The PDK used here is ASAP7 with modified .lib files: the timing, capacitance and power values were changed, while the .lef, .gds and wire RC files are unchanged. All results below are for the modified .lib, and differ from what the original PDK gives.

<file path="src/rtl/i2c_mon_pkg.sv">
// Shared types and default sizing for the I2C lock-step mismatch monitor.
package i2c_mon_pkg;

    typedef enum logic [1:0] {
        IDLE  = 2'd0,
        WATCH = 2'd1,
        HOLD  = 2'd2
    } mon_state_t;

    localparam int DEF_WINDOW_CYCLES   = 1024;
    localparam int DEF_MISMATCH_THRESH = 3;
    localparam int DEF_CNT_W           = 16;

endpackage

</file>
<file path="src/rtl/i2c_sat_counter.sv">
// Up-counter that sticks at MAX instead of wrapping; clear beats increment.
module i2c_sat_counter #(
    parameter int             W   = 8,
    parameter logic [W-1:0]   MAX = '1
) (
    input  logic         i_clk,
    input  logic         i_rst,
    input  logic         i_clr,
    input  logic         i_inc,
    output logic [W-1:0] o_val
);

    logic [W-1:0] r_val;

    always_ff @(posedge i_clk) begin
        if (i_rst || i_clr) begin
            r_val <= '0;
        end else if (i_inc && (r_val != MAX)) begin
            r_val <= r_val + 1'b1;
        end
    end

    assign o_val = r_val;

endmodule

</file>
<file path="src/rtl/i2c_mismatch_monitor.sv">
// Watches the lock-step checker verdict over fixed windows, counts mismatches and
// latches a sticky alarm once a run of consecutive mismatches reaches the threshold.
module i2c_mismatch_monitor
    import i2c_mon_pkg::*;
#(
    parameter int WINDOW_CYCLES   = DEF_WINDOW_CYCLES,
    parameter int MISMATCH_THRESH = DEF_MISMATCH_THRESH,
    parameter int CNT_W           = DEF_CNT_W,
    localparam int OFF_W          = $clog2(WINDOW_CYCLES),
    localparam int CONS_W         = $clog2(MISMATCH_THRESH + 1)
) (
    input  logic             i_clk,
    input  logic             i_rst,
    input  logic             i_start,
    input  logic             i_match,
    input  logic             i_clear,
    output logic             o_busy,
    output logic             o_done,
    output logic             o_pass,
    output logic             o_alarm,
    output logic [CNT_W-1:0] o_err_count,
    output logic             o_first_err_valid,
    output logic [OFF_W-1:0] o_first_err_off,
    output logic [1:0]       o_state
);

    mon_state_t         r_state;
    logic [OFF_W-1:0]   r_off;
    logic               r_win_err;
    logic               r_done;
    logic               r_pass;
    logic               r_alarm;
    logic               r_first_valid;
    logic [OFF_W-1:0]   r_first_off;

    logic               w_watch;
    logic               w_mis;
    logic               w_last;
    logic               w_hit;
    logic               w_cons_clr;
    logic [CONS_W-1:0]  w_cons;

    assign w_watch    = (r_state == WATCH);
    assign w_mis      = w_watch && !i_match;
    assign w_last     = (r_off == OFF_W'(WINDOW_CYCLES - 1));
    // A restart or clear in the same cycle suppresses the alarm for that sample.
    assign w_hit      = w_mis && !i_start && !i_clear
                        && (w_cons == CONS_W'(MISMATCH_THRESH - 1));
    assign w_cons_clr = i_clear || i_start || !w_watch || i_match;

    i2c_sat_counter #(
        .W   (CNT_W),
        .MAX ('1)
    ) u_err_cnt (
        .i_clk (i_clk),
        .i_rst (i_rst),
        .i_clr (i_clear),
        .i_inc (w_mis),
        .o_val (o_err_count)
    );

    i2c_sat_counter #(
        .W   (CONS_W),
        .MAX (CONS_W'(MISMATCH_THRESH))
    ) u_cons_cnt (
        .i_clk (i_clk),
        .i_rst (i_rst),
        .i_clr (w_cons_clr),
        .i_inc (w_mis),
        .o_val (w_cons)
    );

    always_ff @(posedge i_clk) begin
        if (i_rst) begin
            r_state       <= IDLE;
            r_off         <= '0;
            r_win_err     <= 1'b0;
            r_done        <= 1'b0;
            r_pass        <= 1'b0;
            r_alarm       <= 1'b0;
            r_first_valid <= 1'b0;
            r_first_off   <= '0;
        end else begin
            r_done <= 1'b0;
            r_pass <= 1'b0;
            case (r_state)
                IDLE: begin
                    if (i_start) begin
                        r_state   <= WATCH;
                        r_off     <= '0;
                        r_win_err <= 1'b0;
                    end
                end
                WATCH: begin
                    if (w_hit) begin
                        r_state <= HOLD;
                    end else if (i_start) begin
                        r_off     <= '0;
                        r_win_err <= 1'b0;
                    end else if (w_last) begin
                        // The last-cycle mismatch must count against pass.
                        r_state <= IDLE;
                        r_done  <= 1'b1;
                        r_pass  <= !(r_win_err || w_mis);
                    end else begin
                        r_off <= r_off + 1'b1;
                        if (w_mis) begin
                            r_win_err <= 1'b1;
                        end
                    end
                end
                HOLD: begin
                    if (i_clear) begin
                        r_state <= IDLE;
                    end
                end
                default: r_state <= IDLE;
            endcase

            if (i_clear) begin
                r_alarm <= 1'b0;
            end else if (w_hit) begin
                r_alarm <= 1'b1;
            end

            if (i_clear) begin
                r_first_valid <= 1'b0;
            end else if (w_mis && !r_first_valid) begin
                r_first_valid <= 1'b1;
                r_first_off   <= r_off;
            end
        end
    end

    assign o_busy            = w_watch;
    assign o_done            = r_done;
    assign o_pass            = r_pass;
    assign o_alarm           = r_alarm;
    assign o_first_err_valid = r_first_valid;
    assign o_first_err_off   = r_first_off;
    assign o_state           = r_state;

endmodule
</file>
<file path="config.mk">
export PLATFORM = asap7
export DESIGN_NAME = i2c_mismatch_monitor
export DESIGN_NICKNAME = d
export VERILOG_FILES = /design/src/rtl/i2c_mon_pkg.sv /design/src/rtl/i2c_sat_counter.sv /design/src/rtl/i2c_mismatch_monitor.sv
export SDC_FILE = /design/constraint.sdc
export NUM_CORES = 1
export LEC_CHECK = 0
export BC_NLDM_LIB_FILES = /design/modified/asap7sc7p5t_AO_RVT_FF_nldm_211120.lib /design/modified/asap7sc7p5t_INVBUF_RVT_FF_nldm_220122.lib /design/modified/asap7sc7p5t_OA_RVT_FF_nldm_211120.lib /design/modified/asap7sc7p5t_SIMPLE_RVT_FF_nldm_211120.lib /design/modified/asap7sc7p5t_SEQ_RVT_FF_nldm_220123.lib
export BUFFER_PORTS_ARGS = -buffer_cell BUFx2_ASAP7_75t_R
export CAP_MARGIN = 15
export CORE_UTILIZATION = 55
export CORNER = BC
export DETAILED_ROUTE_END_ITERATION = 7
export PLACE_DENSITY = 0.79
export RECOVER_POWER = 50
export SYNTH_ARGS = -nofsm -noshare
export SYNTH_HDL_FRONTEND = slang
export SYNTH_SLANG_ARGS = --single-unit
</file>
<file path="constraint.sdc">
# times in ps, capacitances in fF
create_clock -name i_clk -period 240 [get_ports i_clk]
set_clock_uncertainty 10 [all_clocks]
set_input_delay 12 -clock i_clk [delete_from_list [all_inputs] [get_ports i_clk]]
set_output_delay 12 -clock i_clk [all_outputs]
set_load 10 [all_outputs]
</file>
<file path="asap7_excerpts/config.mk">
# Excerpt of asap7/config.mk
# A value set with ?= is a default, which the design's own settings replace.
export DONT_USE_CELLS          = *x1p*_ASAP7* *xp*_ASAP7*
export DONT_USE_CELLS          += SDF* ICG*
export PLACE_DENSITY ?= 0.60
export MIN_ROUTING_LAYER       ?= M2
export MIN_CLK_ROUTING_LAYER   ?= M4
export MAX_ROUTING_LAYER       ?= M7
</file>
<file path="asap7_excerpts/tech.lef">
# Excerpt of asap7/lef/asap7_tech_1x_201209.lef
LAYER M2
  TYPE ROUTING ;
  DIRECTION HORIZONTAL ;
  WIDTH 0.018 ;
  PITCH 0.045 0.036 ;
END M2
LAYER M3
  TYPE ROUTING ;
  DIRECTION VERTICAL ;
  PITCH 0.036 ;
  WIDTH 0.018 ;
END M3
LAYER M4
  TYPE ROUTING ;
  DIRECTION HORIZONTAL ;
  PITCH 0.048 ;
  WIDTH 0.024 ;
END M4
LAYER M5
  TYPE ROUTING ;
  DIRECTION VERTICAL ;
  PITCH 0.048 ;
  WIDTH 0.024 ;
END M5
LAYER M6
  TYPE ROUTING ;
  DIRECTION HORIZONTAL ;
  PITCH 0.064 ;
  WIDTH 0.032 ;
END M6
LAYER M7
  TYPE ROUTING ;
  DIRECTION VERTICAL ;
  PITCH 0.064 ;
  WIDTH 0.032 ;
  TYPE ROUTING ;
  DIRECTION VERTICAL ;
END M7
# Excerpt of asap7/lef/asap7sc7p5t_28_R_1x_220121a.lef
SITE asap7sc7p5t
  CLASS CORE ;
  SIZE 0.054 BY 0.270 ;
END asap7sc7p5t
</file>
<file path="asap7_excerpts/setRC.tcl">
# Excerpt of asap7/setRC.tcl
# Resistance in kohm and capacitance in fF, per um of wire. Final timing uses extracted values instead.
set_layer_rc -layer M2 -resistance 4.62311E-02 -capacitance 1.84542E-01
set_layer_rc -layer M3 -resistance 3.63251E-02 -capacitance 1.53955E-01
set_layer_rc -layer M4 -resistance 2.03083E-02 -capacitance 1.89434E-01
set_layer_rc -layer M5 -resistance 1.93005E-02 -capacitance 1.71593E-01
set_layer_rc -layer M6 -resistance 1.18619E-02 -capacitance 1.76146E-01
set_layer_rc -layer M7 -resistance 1.25311E-02 -capacitance 1.47030E-01
set_wire_rc -signal -resistance 3.23151E-02 -capacitance 1.73323E-01
set_wire_rc -clock -resistance 5.13971E-02 -capacitance 1.44549E-01
</file>
<file path="asap7_excerpts/modified/cells.lib">
/* modified .lib: these are not the original PDK's values */
/* An excerpt, not the whole library; the values are the modified ones that the flow read. Cells:
   for some kinds of gate, the type with the most instances after synthesis (run 1). Some cells of
   the worst setup path after layout (run 1) are included. Some of that path's arcs have their delay
   table, with only the index points near the path's slews and loads. Where several tables fit an
   arc's edges, the slowest sets its delay; tables that set no delay on this path are left out.
   Further tables are examples, with their first few index points only. All files have the units and
   conditions of the first. Other cells, attributes and tables are omitted. */
/* /design/modified/asap7sc7p5t_AO_RVT_FF_nldm_211120.lib (modified) */
library (asap7sc7p5t_AO_RVT_FF_nldm_211120) {
  delay_model : table_lookup;
  capacitive_load_unit (1,ff);
  leakage_power_unit : "1pW";
  time_unit : "1ps";
  voltage_unit : "1V";
  input_threshold_pct_fall : 50;
  input_threshold_pct_rise : 50;
  nom_voltage : 0.77;
  output_threshold_pct_fall : 50;
  output_threshold_pct_rise : 50;
  slew_lower_threshold_pct_fall : 10;
  slew_lower_threshold_pct_rise : 10;
  slew_upper_threshold_pct_fall : 90;
  slew_upper_threshold_pct_rise : 90;
  lu_table_template (delay_template_7x7_x1) {
    variable_1 : input_net_transition;
    variable_2 : total_output_net_capacitance;
  }
  cell (AO21x1_ASAP7_75t_R) {
    area : 0.08748;
    leakage_power () {
      value : 63.9718;
    }
    pin (Y) {
      direction : output;
      function : "(A1 * A2) + (B)";
      max_capacitance : 46.08;
      timing () {
        related_pin : "A1";
        timing_sense : positive_unate;
        timing_type : combinational;
        cell_rise (delay_template_7x7_x1) {
          index_1 ("5, 10, 20");
          index_2 ("0.72, 1.44");
          values ( \
            "11.3211, 13.4096", \
            "12.1272, 14.2191", \
            "13.4618, 15.592" \
          );
        }
      }
    }
    pin (A1) {
      direction : input;
      capacitance : 0.849411;
    }
    pin (A2) {
      direction : input;
      capacitance : 0.868817;
    }
    pin (B) {
      direction : input;
      capacitance : 0.869214;
    }
  }
}
/* /design/modified/asap7sc7p5t_INVBUF_RVT_FF_nldm_220122.lib (modified) */
library (asap7sc7p5t_INVBUF_RVT_FF_nldm_211120) {
  lu_table_template (delay_template_7x7_x1) {
    variable_1 : input_net_transition;
    variable_2 : total_output_net_capacitance;
  }
  power_lut_template (power_template_7x7_x1) {
    variable_1 : input_transition_time;
    variable_2 : total_output_net_capacitance;
  }
  cell (BUFx2_ASAP7_75t_R) {
    area : 0.0729;
    leakage_power () {
      value : 77.411;
    }
    pin (Y) {
      direction : output;
      function : "A";
      max_capacitance : 92.16;
      timing () {
        related_pin : "A";
        timing_sense : positive_unate;
        timing_type : combinational;
        cell_rise (delay_template_7x7_x1) {
          index_1 ("10, 20");
          index_2 ("5.76, 11.52, 23.04");
          values ( \
            "13.7184, 18.8391, 28.9046", \
            "15.5056, 20.6256, 30.6982" \
          );
        }
      }
    }
    pin (A) {
      direction : input;
      capacitance : 0.813629;
    }
  }
  cell (INVx1_ASAP7_75t_R) {
    area : 0.04374;
    leakage_power () {
      value : 45.6627;
    }
    pin (Y) {
      direction : output;
      function : "!A";
      max_capacitance : 46.08;
      timing () {
        related_pin : "A";
        timing_sense : negative_unate;
        timing_type : combinational;
        cell_fall (delay_template_7x7_x1) {
          index_1 ("10, 20, 40");
          index_2 ("0.72, 1.44, 2.88");
          values ( \
            "6.14685, 8.25418, 11.8245", \
            "7.73906, 10.5666, 14.9333", \
            "9.72506, 13.5374, 19.4421" \
          );
        }
      }
      internal_power () {
        related_pin : "A";
        rise_power (power_template_7x7_x1) {
          index_1 ("5, 10");
          index_2 ("0.72, 1.44, 2.88");
          values ( \
            "0.149869, 0.154352, 0.158029", \
            "0.144299, 0.146996, 0.149726" \
          );
        }
      }
    }
    pin (A) {
      direction : input;
      capacitance : 0.738413;
    }
  }
}
/* /design/modified/asap7sc7p5t_OA_RVT_FF_nldm_211120.lib (modified) */
library (asap7sc7p5t_OA_RVT_FF_nldm_211120) {
  lu_table_template (delay_template_7x7_x1) {
    variable_1 : input_net_transition;
    variable_2 : total_output_net_capacitance;
  }
  power_lut_template (power_template_7x7_x1) {
    variable_1 : input_transition_time;
    variable_2 : total_output_net_capacitance;
  }
  cell (OA211x2_ASAP7_75t_R) {
    area : 0.11664;
    leakage_power () {
      value : 108.771;
    }
    pin (Y) {
      direction : output;
      function : "(A1 * B * C) + (A2 * B * C)";
      max_capacitance : 92.16;
      timing () {
        related_pin : "B";
        timing_sense : positive_unate;
        timing_type : combinational;
        when : "(A1 * !A2 * C)";
        cell_rise (delay_template_7x7_x1) {
          index_1 ("10, 20, 40");
          index_2 ("1.44, 2.88");
          values ( \
            "14.7033, 16.7142", \
            "16.1979, 18.2092", \
            "18.5363, 20.5648" \
          );
        }
      }
      internal_power () {
        related_pin : "C";
        when : "(!A1 * A2 * B)";
        rise_power (power_template_7x7_x1) {
          index_1 ("5, 10");
          index_2 ("1.44, 2.88, 5.76");
          values ( \
            "0.178985, 0.183664, 0.190865", \
            "0.177325, 0.181845, 0.189109" \
          );
        }
      }
    }
    pin (A1) {
      direction : input;
      capacitance : 0.589871;
    }
    pin (A2) {
      direction : input;
      capacitance : 0.621757;
    }
    pin (B) {
      direction : input;
      capacitance : 0.476349;
    }
    pin (C) {
      direction : input;
      capacitance : 0.487514;
    }
  }
}
/* /design/modified/asap7sc7p5t_SIMPLE_RVT_FF_nldm_211120.lib (modified) */
library (asap7sc7p5t_SIMPLE_RVT_FF_nldm_250407) {
  lu_table_template (delay_template_7x7) {
    variable_1 : input_net_transition;
    variable_2 : total_output_net_capacitance;
  }
  cell (AND3x1_ASAP7_75t_R) {
    area : 0.08748;
    cell_leakage_power : 76.0891;
    leakage_power () {
      value : 76.0891;
    }
    pin (Y) {
      direction : output;
      function : "(A * B * C)";
      max_capacitance : 46.08;
      timing () {
        related_pin : "A";
        timing_sense : positive_unate;
        timing_type : combinational;
        cell_rise (delay_template_7x7) {
          index_1 ("5, 10, 20");
          index_2 ("0.72, 1.44, 2.88");
          values ( \
            "14.7516, 17.1492, 21.2431", \
            "15.9277, 18.3119, 22.3994", \
            "18.2589, 20.6556, 24.756" \
          );
        }
      }
    }
    pin (A) {
      direction : input;
      capacitance : 0.79052;
    }
    pin (B) {
      direction : input;
      capacitance : 0.741061;
    }
    pin (C) {
      direction : input;
      capacitance : 0.780955;
    }
  }
  cell (NAND2x1_ASAP7_75t_R) {
    area : 0.08748;
    cell_leakage_power : 64.9903;
    leakage_power () {
      value : 64.9903;
    }
    pin (Y) {
      direction : output;
      function : "(!A) + (!B)";
      max_capacitance : 46.08;
      timing () {
        related_pin : "B";
        timing_sense : negative_unate;
        timing_type : combinational;
        cell_rise (delay_template_7x7) {
          index_1 ("80, 160");
          index_2 ("0.72, 1.44, 2.88");
          values ( \
            "12.7747, 16.1484, 21.4789", \
            "18.0969, 22.4374, 29.5364" \
          );
        }
      }
    }
    pin (A) {
      direction : input;
      capacitance : 1.52136;
    }
    pin (B) {
      direction : input;
      capacitance : 1.52358;
    }
  }
  cell (NOR2x1_ASAP7_75t_R) {
    area : 0.08748;
    cell_leakage_power : 60.0935;
    leakage_power () {
      value : 60.0935;
    }
    pin (Y) {
      direction : output;
      function : "(!A * !B)";
      max_capacitance : 46.08;
      timing () {
        related_pin : "A";
        timing_sense : negative_unate;
        timing_type : combinational;
        cell_rise (delay_template_7x7) {
          index_1 ("5, 10");
          index_2 ("0.72, 1.44");
          values ( \
            "5.21697, 6.66946", \
            "6.15405, 7.6529" \
          );
        }
      }
    }
    pin (A) {
      direction : input;
      capacitance : 1.11123;
    }
    pin (B) {
      direction : input;
      capacitance : 1.12627;
    }
  }
  cell (OR3x1_ASAP7_75t_R) {
    area : 0.08748;
    cell_leakage_power : 115.763;
    leakage_power () {
      value : 115.763;
    }
    pin (Y) {
      direction : output;
      function : "(A) + (B) + (C)";
      max_capacitance : 46.08;
      timing () {
        related_pin : "C";
        timing_sense : positive_unate;
        timing_type : combinational;
        cell_fall (delay_template_7x7) {
          index_1 ("40, 80");
          index_2 ("11.52, 23.04");
          values ( \
            "46.2371, 69.4886", \
            "50.157, 73.5212" \
          );
        }
      }
    }
    pin (A) {
      direction : input;
      capacitance : 0.915173;
    }
    pin (B) {
      direction : input;
      capacitance : 0.858462;
    }
    pin (C) {
      direction : input;
      capacitance : 0.904775;
    }
  }
  cell (XNOR2x2_ASAP7_75t_R) {
    area : 0.16038;
    cell_leakage_power : 250.071;
    leakage_power () {
      value : 250.071;
    }
    pin (Y) {
      direction : output;
      function : "(A * B) + (!A * !B)";
      max_capacitance : 92.16;
      timing () {
        related_pin : "A";
        timing_sense : non_unate;
        timing_type : combinational;
        cell_rise (delay_template_7x7) {
          index_1 ("5, 10, 20");
          index_2 ("1.44, 2.88");
          values ( \
            "21.7721, 24.1528", \
            "22.9852, 25.3717", \
            "25.1085, 27.4919" \
          );
        }
      }
    }
    pin (A) {
      direction : input;
      capacitance : 1.09306;
    }
    pin (B) {
      direction : input;
      capacitance : 1.02448;
    }
  }
}
/* /design/modified/asap7sc7p5t_SEQ_RVT_FF_nldm_220123.lib (modified) */
library (asap7sc7p5t_SEQ_RVT_FF_nldm_220123) {
  lu_table_template (delay_template_7x7) {
    variable_1 : input_net_transition;
    variable_2 : total_output_net_capacitance;
  }
  power_lut_template (passive_power_template_7x1) {
    variable_1 : input_transition_time;
  }
  cell (DFFHQNx1_ASAP7_75t_R) {
    area : 0.2916;
    leakage_power () {
      value : 185.359;
    }
    pin (QN) {
      direction : output;
      function : "IQN";
      max_capacitance : 46.08;
      timing () {
        related_pin : "CLK";
        timing_sense : non_unate;
        timing_type : rising_edge;
        cell_rise (delay_template_7x7) {
          index_1 ("10, 20, 40, 80");
          index_2 ("0.72, 1.44, 2.88");
          values ( \
            "37.8007, 41.3227, 47.1573", \
            "40.5441, 44.1108, 49.9376", \
            "44.5093, 48.0825, 53.9073", \
            "49.6709, 53.2438, 59.0699" \
          );
        }
      }
    }
    pin (CLK) {
      direction : input;
      capacitance : 0.736034;
      internal_power () {
        when : "(!D * !QN)";
        fall_power (passive_power_template_7x1) {
          index_1 ("5, 10");
          values ( \
            "0.416065, 0.412706" \
          );
        }
      }
    }
    pin (D) {
      direction : input;
      capacitance : 0.876103;
    }
    ff (IQN,IQNN) {
      clocked_on : "CLK";
      next_state : "!D";
    }
  }
}
</file>
# results with the modified .lib
== Word level (Yosys, flattened, before mapping) ==
Index checks and enable logic that the tools add are counted.

* Flip-flop bits (word level): 45
* Output and inout port bits: 33
* Bits of input ports: 5

* Bitwise operators: 3
* $add $sub $neg: 3
* Reductions and logical operators: 28
* Multiplexer cells: 18
* Equal/unequal tests: 13

{| class="wikitable"
|+ Operator list
! operator !! number
|-
| $mux 10 || 4
|-
| $pmux 10 s2 || 1
|-
| $add 16x1->16 const B || 1
|-
| $ne 16x16->1 const B || 1
|-
| $add 10x1->10 const B || 1
|-
| $eq 10x10->1 const B || 1
|-
| $mux 2 || 5
|-
| $ne 2x2->1 const B || 4
|-
| $reduce_and 4->1 || 2
|-
| $logic_and 1x1->1 || 7
|-
| $logic_not 1->1 || 6
|-
| $logic_or 1x1->1 || 6
|-
| $mux 1 || 6
|-
| $ne 3x2->1 const B || 2
|-
| $pmux 2 s3 || 1
|-
| $reduce_and 5->1 || 1
|-
| $reduce_or 5->1 || 1
|-
| $eq 2x2->1 const B || 2
|-
| $reduce_or 4->1 || 1
|-
| $ne 3x1->1 const B || 1
|-
| $ne 3x3->1 const B || 1
|-
| $not 1->1 || 3
|-
| $add 2x1->2 const B || 1
|-
| $eq 2x1->1 const B || 1
|-
| other kinds (5) || 5
|}

== Longest topological paths before layout ==
Gate-level depths: netlist (run 1).

* Depth in word-level cells: 7
* Gate-level depth with buffers: 7
* Gate-level depth less buffers: 5

== By module ==
From an unflattened synthesis (run 1), not the netlist that was laid out.

* Cell total of the unflattened synthesis: 265
* Area, all modules: 33.680 um^2

{| class="wikitable"
|+ Modules (own cells, without submodules)
! module !! seq. area each (um^2) !! area each (um^2) !! instances !! cells each
|-
| i2c_mismatch_monitor || 7.873 || 19.406 || 1 || 154
|-
| i2c_sat_counter (u_err_cnt) || 4.666 || 12.976 || 1 || 101
|-
| i2c_sat_counter (u_cons_cnt) || 0.583 || 1.298 || 1 || 10
|}

== Worst setup path after synthesis (run 1) ==
OpenSTA, ideal clock, no wires.

* Path type: reg-to-reg
* From: register u_err_cnt.r_val[0] (netlist: u_err_cnt.o_val[0])
* To: register u_err_cnt.r_val[11] (netlist: u_err_cnt.o_val[11])
* Setup slack: 28.9 ps
* Cell stages (with the launch flop): 6
* Arrival time: 185.1 ps
* Library setup time: 16.0 ps
* Data required time: 214.0 ps
* Path through: DFFHQNx1 OR4x2 OR4x1 OR4x2 XNOR2x1 AND2x4

* Cells in the longest elaborated chain, start to end: 2

{| class="wikitable"
|+ Ends and longest elaborated chain
! what !! line !! text
|-
| start, declared || i2c_sat_counter.sv:13 || <nowiki>logic [W-1:0] r_val;</nowiki>
|-
| start signal, assigned || i2c_sat_counter.sv:19 || <nowiki>r_val <= r_val + 1'b1;</nowiki>
|-
| branches (longest 2 deep; another with $add 16x1->16) || n/a ||
|}

Parallel ways; which one is timed is not known.
A chain may end at the register's enable or synchronous reset.

== Worst setup path after layout (run 1) ==
* From: register r_state[1] (netlist: o_state[1])
* To: register r_first_off[3] (netlist: o_first_err_off[3])

* Cells in the longest elaborated chain, start to end: 4

{| class="wikitable"
|+ Ends and longest elaborated chain
! what !! line !! text
|-
| start, declared || i2c_mismatch_monitor.sv:27 || <nowiki>mon_state_t r_state;</nowiki>
|-
| start signal, assigned || i2c_mismatch_monitor.sv:75 || <nowiki>r_state <= IDLE;</nowiki>
|-
| start signal, assigned || i2c_mismatch_monitor.sv:89 || <nowiki>r_state <= WATCH;</nowiki>
|-
| start signal, assigned || i2c_mismatch_monitor.sv:96 || <nowiki>r_state <= HOLD;</nowiki>
|-
| $eq 2x1->1 || i2c_mismatch_monitor.sv:43 || <nowiki>assign w_watch = (r_state == WATCH);</nowiki>
|-
| $logic_and 1x1->1 || i2c_mismatch_monitor.sv:44 || <nowiki>assign w_mis = w_watch && !i_match;</nowiki>
|-
| $logic_and 1x1->1 || i2c_mismatch_monitor.sv:128 || <nowiki>end else if (w_mis && !r_first_valid) begin</nowiki>
|-
| $reduce_and 2->1 (no source line) || n/a ||
|-
| end signal, assigned || i2c_mismatch_monitor.sv:130 || <nowiki>r_first_off <= r_off;</nowiki>
|-
| end, declared || i2c_mismatch_monitor.sv:34 || <nowiki>logic [OFF_W-1:0] r_first_off;</nowiki>
|}

Every way passes these cells.

== The excerpt's cells in the synthesized netlist (run 1) ==
{| class="wikitable"
|+ Instances and area
! cell !! number !! area of all instances (um^2)
|-
| INVx1 || 46 || 2.012
|-
| DFFHQNx1 || 45 || 13.122
|-
| OA211x2 || 17 || 1.983
|-
| OR3x1 || 16 || 1.400
|-
| AND3x1 || 15 || 1.312
|-
| NAND2x1 || 14 || 1.225
|-
| AO21x1 || 13 || 1.137
|-
| NOR2x1 || 11 || 0.962
|-
| BUFx2 || 11 || 0.802
|-
| XNOR2x2 || 3 || 0.481
|-
| types not in the excerpt (19) || 73 || 8.704
|-
| total || 264 || 33.140
|}

== Cell delays on the worst setup path of the routed design (run 1) ==
Loads are pin plus wire capacitance. Wire resistance can move a delay away from a plain table lookup.

* Path type: reg-to-reg
* Launch clock arrival: 30.3 ps

{| class="wikitable"
|+ Arc by arc
! cell !! pins !! edge in and out !! wire delay to the input (ps) !! input slew (ps) !! load (fF) !! arc delay (ps)
|-
| DFFHQNx1 || CLK->QN || rise->rise || 0.0 || 27.1 || 0.86 || 42.6
|-
| BUFx2 || A->Y || rise->rise || 0.1 || 14.2 || 6.25 || 14.7
|-
| INVx1 || A->Y || rise->fall || 0.3 || 14.8 || 1.80 || 10.3
|-
| OR3x1 || A->Y || fall->fall || 0.1 || 13.2 || 8.75 || 35.8
|-
| OR3x1 || C->Y || fall->fall || 0.3 || 43.3 || 16.41 || 54.2
|-
| NAND2x1 || B->Y || fall->rise || 3.3 || 80.0 || 0.58 || 12.1
|-
| OA211x2 || B->Y || rise->rise || 0.0 || 13.1 || 1.04 || 14.6
|}

* Arrival time: 218.8 ps
* Data required time: 252.1 ps
* Setup slack: 33.3 ps

# results with the modified .lib
==> flow_summary_export.csv, run 1 <==
group,metric,value,unit
status,status,"finished clean",
place,placed_cells,352,
sta,final-hold-violation-count,0,
floorplan,die_w,9.76,microns
sta,relSlewSlack,71.0,%
clocking,h-tree-depth,2,
floorplan,initial_core_util,56.8,%
routing,wl_per_cell,1.66,microns
sta,rsz0062_at_grt,"false",
floorplan,std_cell_rows,28,
setup_path,crit_slowest_cell,"OR3x1",
grt,overflow,0,
floorplan,ioPinCount,38,
clocking,cts_num_sinks,45,
sta,worst_pin_slew,92.8,ps
setup_path,start_kind,"register",
logic_synthesis,avgSynthCellArea,0.126,sq um
routing,first_iter_violations,59,
power,intPower,0.209,mW
cells_and_area,nets,318,
grt,grt_pass1_vias,2280,
setup_path,crit_path_cell_trace,"BUFx2 > INVx1 > OR3x1 > OR3x1 > NAND2x1 > OA211x2",
logic_synthesis,synth-compound-area-share,22.2,%
clocking,cts_tree,"built",
clocking,path_clk_slew,28,ps
cells_and_area,antenna_cells,0,
power,seq_power_share,43.6,%
routing,drt-m2-wl,249,microns
place,place_area,37.2,sq um
logic_synthesis,synthAdderAreaFrac,0,%
floorplan,core,58.4,sq um
setup_path,critPathMaxFanout,14,
setup_path,critPathKind,"reg -> reg",
sta,fin_crit_sh,86.1,%
logic_synthesis,ys_seq_area_share,39.6,%
sta,fin_crit,207,ps
power,p_switching,0.175,mW
logic_synthesis,synth.cell_area,33.1,sq um
clocking,numCtsBuffers,5,
setup_path,cp.arrival,219,ps
cells_and_area,final_common_cell,"BUFx2",
setup_path,cpMostUsedCell,"OR3x1",
setup_path,cp.buffers_inverters,2,
clocking,cts_root_buf,"BUFx2",
sta,setup_tns,0,ps
grt,grt_use_total,7.99,%
logic_synthesis,synth-warning-count,1,
routing,route.vias.total,2507,
logic_synthesis,synth_cell_types,29,
job,cap_violations,0,
routing,dr.pass1.iters,3,
power,finalPower,0.383,mW
power,p_clk_share,39.5,%
power,p_comb_share,16.9,%
clocking,clk_latency,31,ps
place,dp_hpwl,454,microns
cells_and_area,final_cell_mix,"56 x BUFx2, 48 x INVx1, 45 x DFFHQNx1",
grt,grt_pass1_wl,1.02,mm
power,switching_share,45.6,%
clocking,cts_hold_buffers,10,
power,power_leakage,27.0,nW
routing,wl,613,microns
routing,wl_m4,53,microns
logic_synthesis,syn_nets,269,
routing,route.detailed.drc,0,
sta,timing.fmax,4.84,GHz
clocking,cts_resized,0,
setup_path,max_stage_delay,54,ps
logic_synthesis,synthCells,264,
routing,vias_per_cell,6.78,
sta,setup_violations,0,
floorplan,fp.dieH,9.76,microns
logic_synthesis,synth-xor-area-share,2.51,%
clocking,clock_path_buffers,2,
cells_and_area,drive_above_1_share,33.1,%
sta,drv_slew,0,
floorplan,die_area,95.3,sq um
logic_synthesis,synth-seq-cells,45,
routing,ant_nets,0,
logic_synthesis,yosys.area_share.simple,26.7,%
setup_path,cp-end-kind,"register",
cells_and_area,final_area,38.4,sq um
place,place_congestion,0.542,
cells_and_area,syn_to_final_growth,15.8,%
routing,wl_m3,292,microns
power,powerDensity,9990,nW/um^2
grt,grt_max_degree,15,
logic_synthesis,synth_comb_area_leader,"simple AND/OR/NAND/NOR gates",
min_path,min_path_type,"in -> reg",
setup_path,cp_top_family,"simple AND/OR/NAND/NOR gates",
cells_and_area,instances_no_fill,370,
clocking,cts_setup_buffers,0,
place,port_buffers,37,
power,ir_drop,3.19,mV
setup_path,cp.required,252,ps
==> stage by stage <==
| step | setup WS, ps | hold WS [ps] | utilization (%) |
|---|---|---|---|
| floorplan | 28.9 | 8.85 | - |
| global placement | 36.6 | 13.2 | 63.7 |
| detailed placement | 35.8 | 13.8 | 63.7 |
| CTS | 36.9 | 4.18 | 65.9 |
| global route | 27.8 | 4.30 | 65.7 |
| finish | 33.3 | 4.07 | 65.7 |
==> registers in the layout, indices dropped and copies added, names as in the netlist <==
name               count
o_first_err_valid      1
r_off                 10
o_first_err_off       10
u_err_cnt.o_val       16
o_alarm                1
r_win_err              1
o_done                 1
o_pass                 1
o_state                2
u_cons_cnt.o_val       2
==> layout make-up <==
class                   count  area, sq um
clock buffers               5        0.365
clock inverters             3        0.190
inverters                  47         2.06
repair buffers             54         3.98
multi-input cells         160         17.0
well taps                  56         1.63
fillers                   332         20.0
flip-flops and latches     45         13.1
==> power by group through the flow <==
stage	clock [mW]	combinational, mW	sequential [mW]
global placement	0	0.0610	0.174
finish	0.151	0.0648	0.167
floorplan	0	0.0532	0.173
global route	0.159	0.0669	0.168
CTS	0.153	0.0649	0.167
detailed placement	0	0.0616	0.174
==> worst min-delay path: stages <==
cell and delay, ps:
BUFx2 7, BUFx2 11, OR2x2 21, NOR2x1 9
==> cell families after synthesis <==
logic type      count (synthesis)
xor+xnor                        5
compound gates                 63
buf+inv                        59
flops                          45
simple gates                   92
==> cell usage after synthesis (all sizes together) <==
| cell | instances | area [sq um] |
|---|---|---|
| INV | 47 | 2.07 |
| DFFHQN | 45 | 13.1 |
| OA211 | 17 | 1.98 |
| OR3 | 17 | 1.53 |
| AND3 | 15 | 1.31 |
| NAND2 | 14 | 1.22 |
| AO21 | 13 | 1.14 |
| BUF | 12 | 0.889 |
| OR4 | 12 | 1.27 |
| NOR2 | 11 | 0.962 |
| OAI21 | 11 | 1.28 |
| AND2 | 9 | 0.846 |
| AOI21 | 7 | 0.816 |
| OA21 | 7 | 0.714 |
| OR5 | 6 | 0.700 |
| XNOR2 | 5 | 0.831 |
| NOR3 | 4 | 0.642 |
| AOI211 | 3 | 0.525 |
| AND4 | 2 | 0.204 |
| AO211 | 2 | 0.467 |
| AO221 | 2 | 0.292 |
| OR2 | 2 | 0.175 |
| OAI22 | 1 | 0.146 |
==> final timing paths <==
check              from            endpoint  slack (ps)  cells after the start
max          o_state[1]  o_first_err_off[3]          33                      6
max reg2reg  o_state[1]  o_first_err_off[3]          33                      6
min reg2reg   r_win_err              o_pass          31                      1
min             i_clear  u_err_cnt.o_val[7]           4                      4
==> metal layers <==
layer	up-vias	GRT usage (%)	part of all wire, %
M2	1318	18.7	41
M7	-	0	0
M5	0	2.24	2.8
M6	0	0	0
M1	999	-	-
M4	28	2.32	8.6
M3	162	15.6	48
No activity file was read; power rests on OpenSTA's default activity.
==> run 2, diff against run 1 <==
Settings changed: CORE_UTILIZATION 55 to 52, MAX_ROUTING_LAYER from default to M5, PLACE_DENSITY 0.79 to 0.78.
Clock period 240 ps to 190 ps, I/O delays scaled along.
# results with the modified .lib
==> flow_summary_export.csv, run 2 (synthesis results as in run 1) <==
group,metric,value,unit
cells_and_area,final_cell_mix,"58 x BUFx2, 46 x INVx1, 42 x DFFHQNx1",
grt,grt_use_total,9.95,%
grt,use_m4,2.22,%
routing,route.vias.total,2551,
cells_and_area,drive_above_1_share,42.3,%
sta,relSlewSlack,80.0,%
floorplan,die_w,9.98,microns
place,place_area,39.8,sq um
setup_path,crit_slowest_cell,"DFFHQNx2",
status,status,"finished clean",
floorplan,ioPinCount,38,
setup_path,cp.arrival,204,ps
power,powerDensity,12100,nW/um^2
clocking,cts_root_buf,"BUFx2",
floorplan,initial_core_util,53.3,%
sta,rsz0062_at_grt,"true",
sta,setup_tns,0,ps
place,dp_hpwl,470,microns
grt,top_usage_layer,"M2",
sta,drv_slew,0,
place,place_congestion,0.547,
clocking,h-tree-depth,2,
clocking,clock_path_buffers,2,
setup_path,r2r-end,"u_err_cnt.o_val[11]",
power,power_leakage,31.5,nW
sta,setup_violations,0,
setup_path,cpMostUsedCell,"OR4x2",
cells_and_area,instances_no_fill,401,
routing,ant_nets,0,
place,placed_cells,379,
clocking,clk_latency,31,ps
setup_path,r2r_slack,0.1,ps
sta,fin_crit_sh,99.9,%
floorplan,std_cell_rows,29,
place,port_buffers,37,
setup_path,crit_path_cell_trace,"OR4x2 > OR4x1 > OR4x2 > XNOR2x1 > AND2x4",
setup_path,critPathMaxFanout,7,
floorplan,fp.dieH,9.98,microns
clocking,cts_tree,"built",
sta,whs,2.73,ps
min_path,hold_path_depth,4,
grt,m2_usage,18.1,%
cells_and_area,final_area,41.4,sq um
cells_and_area,largest_reg_flops,16,
setup_path,critPathKind,"reg -> reg",
setup_path,start_kind,"register",
setup_path,worstReg2RegStart,"u_err_cnt.o_val[0]",
floorplan,core,62.2,sq um
cells_and_area,antenna_cells,0,
routing,wl_m3,283,microns
setup_path,reg2reg_depth,5,
routing,dr.pass1.iters,4,
clocking,cts_resized,0,
clocking,cts_num_sinks,45,
setup_path,cp.required,204,ps
min_path,hp-start,"i_clear",
routing,wl_per_cell,1.50,microns
power,finalPower,0.501,mW
routing,vias_per_cell,6.36,
routing,first_iter_violations,63,
clocking,path_clk_slew,28,ps
setup_path,cp-end-kind,"register",
grt,gr-usage-m3,14.9,%
routing,route.detailed.drc,0,
routing,wl,602,microns
sta,final-hold-violation-count,0,
routing,wl_m4,40,microns
floorplan,die_area,99.7,sq um
cells_and_area,nets,347,
job,cap_violations,0,
cells_and_area,final_common_cell,"BUFx2",
setup_path,max_stage_delay,50,ps
grt,overflow,0,
cells_and_area,syn_to_final_growth,24.9,%
grt,grt_max_degree,15,
sta,timing.fmax,5.27,GHz
min_path,min_path_type,"in -> reg",
sta,fin_crit,190,ps
grt,grt_pass1_wl,992,microns
power,ir_drop,5.16,mV
clocking,numCtsBuffers,5,
sta,worst_pin_slew,63.9,ps
min_path,holdPathEnd,"u_err_cnt.o_val[15]",
grt,grt_pass1_vias,2369,
routing,drt-m2-wl,259,microns
[run 2: worst max-delay path by stage]
stage | start | to | slack, ps | cells after the start
global route | u_err_cnt.o_val[0] | u_err_cnt.o_val[11] | -3 | 5
CTS | u_err_cnt.o_val[0] | u_err_cnt.o_val[11] | 0.6 | 5
floorplan | u_err_cnt.o_val[0] | u_err_cnt.o_val[11] | -17 | 5
finish | u_err_cnt.o_val[0] | u_err_cnt.o_val[11] | 0.1 | 5
global placement | u_err_cnt.o_val[0] | u_err_cnt.o_val[11] | -2 | 5
detailed placement | u_err_cnt.o_val[0] | u_err_cnt.o_val[11] | -3 | 5
[run 2: power breakdown]
part           leakage (nW)  total, mW  internal, mW  switching (mW)
combinational          21.8     0.0902        0.0261          0.0640
sequential             9.28      0.210         0.207         0.00394
clock                 0.445      0.201        0.0393           0.161
total                  31.5      0.501         0.272           0.229
[run 2: repair_timing]
item | in CTS | in global routing
setup endpoints to repair | 1 | 5
pin swaps | 3 | 4
hold buffers | 10 | 0
endpoints found under the hold margin | 14 | 0
setup buffers | 0 | 4
[run 2: worst max-delay path, delay by kind of cell (launching register included)]
family / cells / cell delay, ps
and+or+nand+nor: 4 / 109
DFF: 1 / 50
xor gates and xnor gates: 1 / 12
[run 2: area by class of cell]
class | count | area (sq um)
multi-input cells | 160 | 17.2
well taps | 58 | 1.69
clock buffers | 5 | 0.365
inverters | 47 | 2.07
flip-flops and latches | 45 | 13.2
repair buffers | 83 | 6.60
fillers | 358 | 20.8
clock inverters | 3 | 0.248
[run 2: per-layer routing]
| layer | up-vias | share of wire, % |
|---|---|---|
| M5 | 0 | 3.0 |
| M3 | 115 | 47 |
| M2 | 1352 | 43 |
| M7 | - | 0 |
| M1 | 1057 | - |
| M4 | 27 | 6.6 |
| M6 | 0 | 0 |
[run 2: metrics by stage]
stage	setup WS (ps)	utilization [%]
floorplan	-17.4	-
global placement	-2.27	64.0
detailed placement	-3.00	64.0
CTS	0.558	66.2
global route	-2.59	66.6
finish	0.112	66.6
==> run 3, diff against run 2 <==
==> constraint.sdc (replaced) <==
# times in ps, capacitances in fF
create_clock -name i_clk -period 190 [get_ports i_clk]
set_clock_uncertainty 10 [all_clocks]
set_input_delay 28.5 -clock i_clk [delete_from_list [all_inputs] [get_ports i_clk]]
set_output_delay 28.5 -clock i_clk [all_outputs]
set_load 10 [all_outputs]
# results with the modified .lib
==> flow_summary_export.csv, run 3 (synthesis results as in run 1) <==
group,metric,value,unit
routing,vias_per_cell,6.29,
routing,wl_m3,277,microns
sta,fin_ws,-0.916,ps
status,violations,"setup timing",
routing,wl_m4,42,microns
grt,grt_use_total,9.68,%
sta,drv_slew,0,
sta,fin_crit,191,ps
cells_and_area,antenna_cells,0,
min_path,hp-start,"i_clear",
routing,wl_per_cell,1.49,microns
sta,final-hold-violation-count,0,
cells_and_area,multi_input_area,17.2,sq um
sta,relSlewSlack,80.6,%
setup_path,worstReg2RegStart,"u_err_cnt.o_val[0]",
floorplan,fp.dieH,9.98,microns
cells_and_area,final_common_cell,"BUFx2",
floorplan,die_area,99.7,sq um
routing,drt-m2-wl,247,microns
floorplan,initial_core_util,53.3,%
grt,grt_max_degree,15,
setup_path,critPathKind,"reg -> reg",
clocking,path_clk_slew,26,ps
clocking,clk_latency,31,ps
grt,use_m4,2.47,%
clocking,cts_resized,0,
clocking,clock_path_buffers,2,
place,place_congestion,0.557,
clocking,h-tree-depth,2,
cells_and_area,final_cell_mix,"48 x BUFx2, 45 x INVx1, 42 x DFFHQNx1",
cells_and_area,nets,340,
floorplan,ioPinCount,38,
min_path,min_path_type,"in -> reg",
grt,m2_usage,17.4,%
sta,fin_crit_sh,100,%
cells_and_area,syn_to_final_growth,24.6,%
cells_and_area,fillers,318,
routing,wl,589,microns
sta,worst_pin_slew,62.1,ps
setup_path,cp.arrival,205,ps
clocking,cts_tree,"built",
setup_path,start_kind,"register",
sta,setup_tns,-0.916,ps
clocking,cts_root_buf,"BUFx2",
clocking,numCtsBuffers,5,
routing,first_iter_violations,59,
grt,grt_pass1_vias,2250,
sta,timing.fmax,5.24,GHz
routing,dr.pass1.iters,3,
setup_path,critPathMaxFanout,7,
place,port_buffers,37,
cells_and_area,largest_reg_flops,16,
floorplan,std_cell_rows,29,
grt,gr-usage-m3,14.3,%
cells_and_area,drive_above_1_share,41.4,%
sta,rsz0062_at_grt,"true",
routing,route.detailed.drc,0,
floorplan,die_w,9.98,microns
place,dp_hpwl,458,microns
job,cap_violations,0,
cells_and_area,utilization,66.4,%
setup_path,reg2reg_depth,5,
sta,setup_violations,1,
setup_path,cp.required,204,ps
grt,overflow,0,
status,status,"finished with violations",
power,ir_drop,4.72,mV
floorplan,core,62.2,sq um
power,power_leakage,31.8,nW
min_path,hold_path_depth,3,
cells_and_area,ff_latch_area,13.2,sq um
setup_path,worstSetupStartpoint,"u_err_cnt.o_val[0]",
grt,grt_pass1_wl,965,microns
setup_path,cp-end-kind,"register",
grt,top_usage_layer,"M2",
routing,route.vias.total,2479,
clocking,cts_num_sinks,45,
routing,ant_nets,0,
power,powerDensity,13400,nW/um^2
[run 3: cell types whose count changed in the layout (fill, tap and decap cells not counted)]
cell    delta
INVx1      -1
INVx4      -2
INVx2      +1
BUFx2     -10
INVx3      +1
BUFx24     +1
BUFx3      +3
[run 3: layout make-up]
class                   count  area share [%]
multi-input cells         160            41.8
flip-flops and latches     45            31.9
repair buffers             76            14.9
inverters                  47            5.05
well taps                  58            4.10
clock buffers               6            1.94
clock inverters             2           0.353
[run 3: path summary, 6_finish.rpt]
path,to,slack [ps]
worst min register to register,o_pass,29
worst min-delay path,o_state[1],6
worst max register to register,u_err_cnt.o_val[11],-0.9
worst max-delay path,u_err_cnt.o_val[11],-0.9
[run 3: repair_timing]
action	CTS	global route
hold endpoints to repair	2	1
pin swaps	3	11
hold buffers	1	1
setup endpoints to repair	1	5
gates cloned	0	0
setup buffers	1	4
[run 3: through the flow]
stage | setup WS, ps | cell area (sq um) | instances | hold slack (ps) | total power, mW
floorplan | -17.4 | 33.5 | 264 | 27.0 | 0.288
global placement | -5.80 | 39.8 | 379 | 28.5 | 0.303
detailed placement | -7.77 | 39.8 | 379 | 28.1 | 0.304
CTS | 0.166 | 40.9 | 389 | 0.398 | 0.553
global route | -3.79 | 41.3 | 394 | 5.07 | 0.566
finish | -0.916 | 41.3 | 394 | 6.06 | 0.553
[run 3: where the power goes]
part	total, mW	switching, mW	internal (mW)	leakage (nW)
clock	0.256	0.163	0.0927	0.737
combinational	0.0866	0.0627	0.0239	21.7
sequential	0.210	0.00392	0.207	9.28
[run 3: routing by layer]
layer  part of all wire, %  vias to the layer above
M7                       0                        -
M6                       0                        0
M5                     3.4                        0
M4                     7.1                       28
M3                      47                       97
M2                      42                     1311
M1                       -                     1043
[run 3: worst max-delay path, cell delays in order (launching register included)]
cell and delay, ps:
DFFHQNx2 50, OR4x2 36, OR4x1 27, OR4x2 31
XNOR2x1 13, AND2x4 15
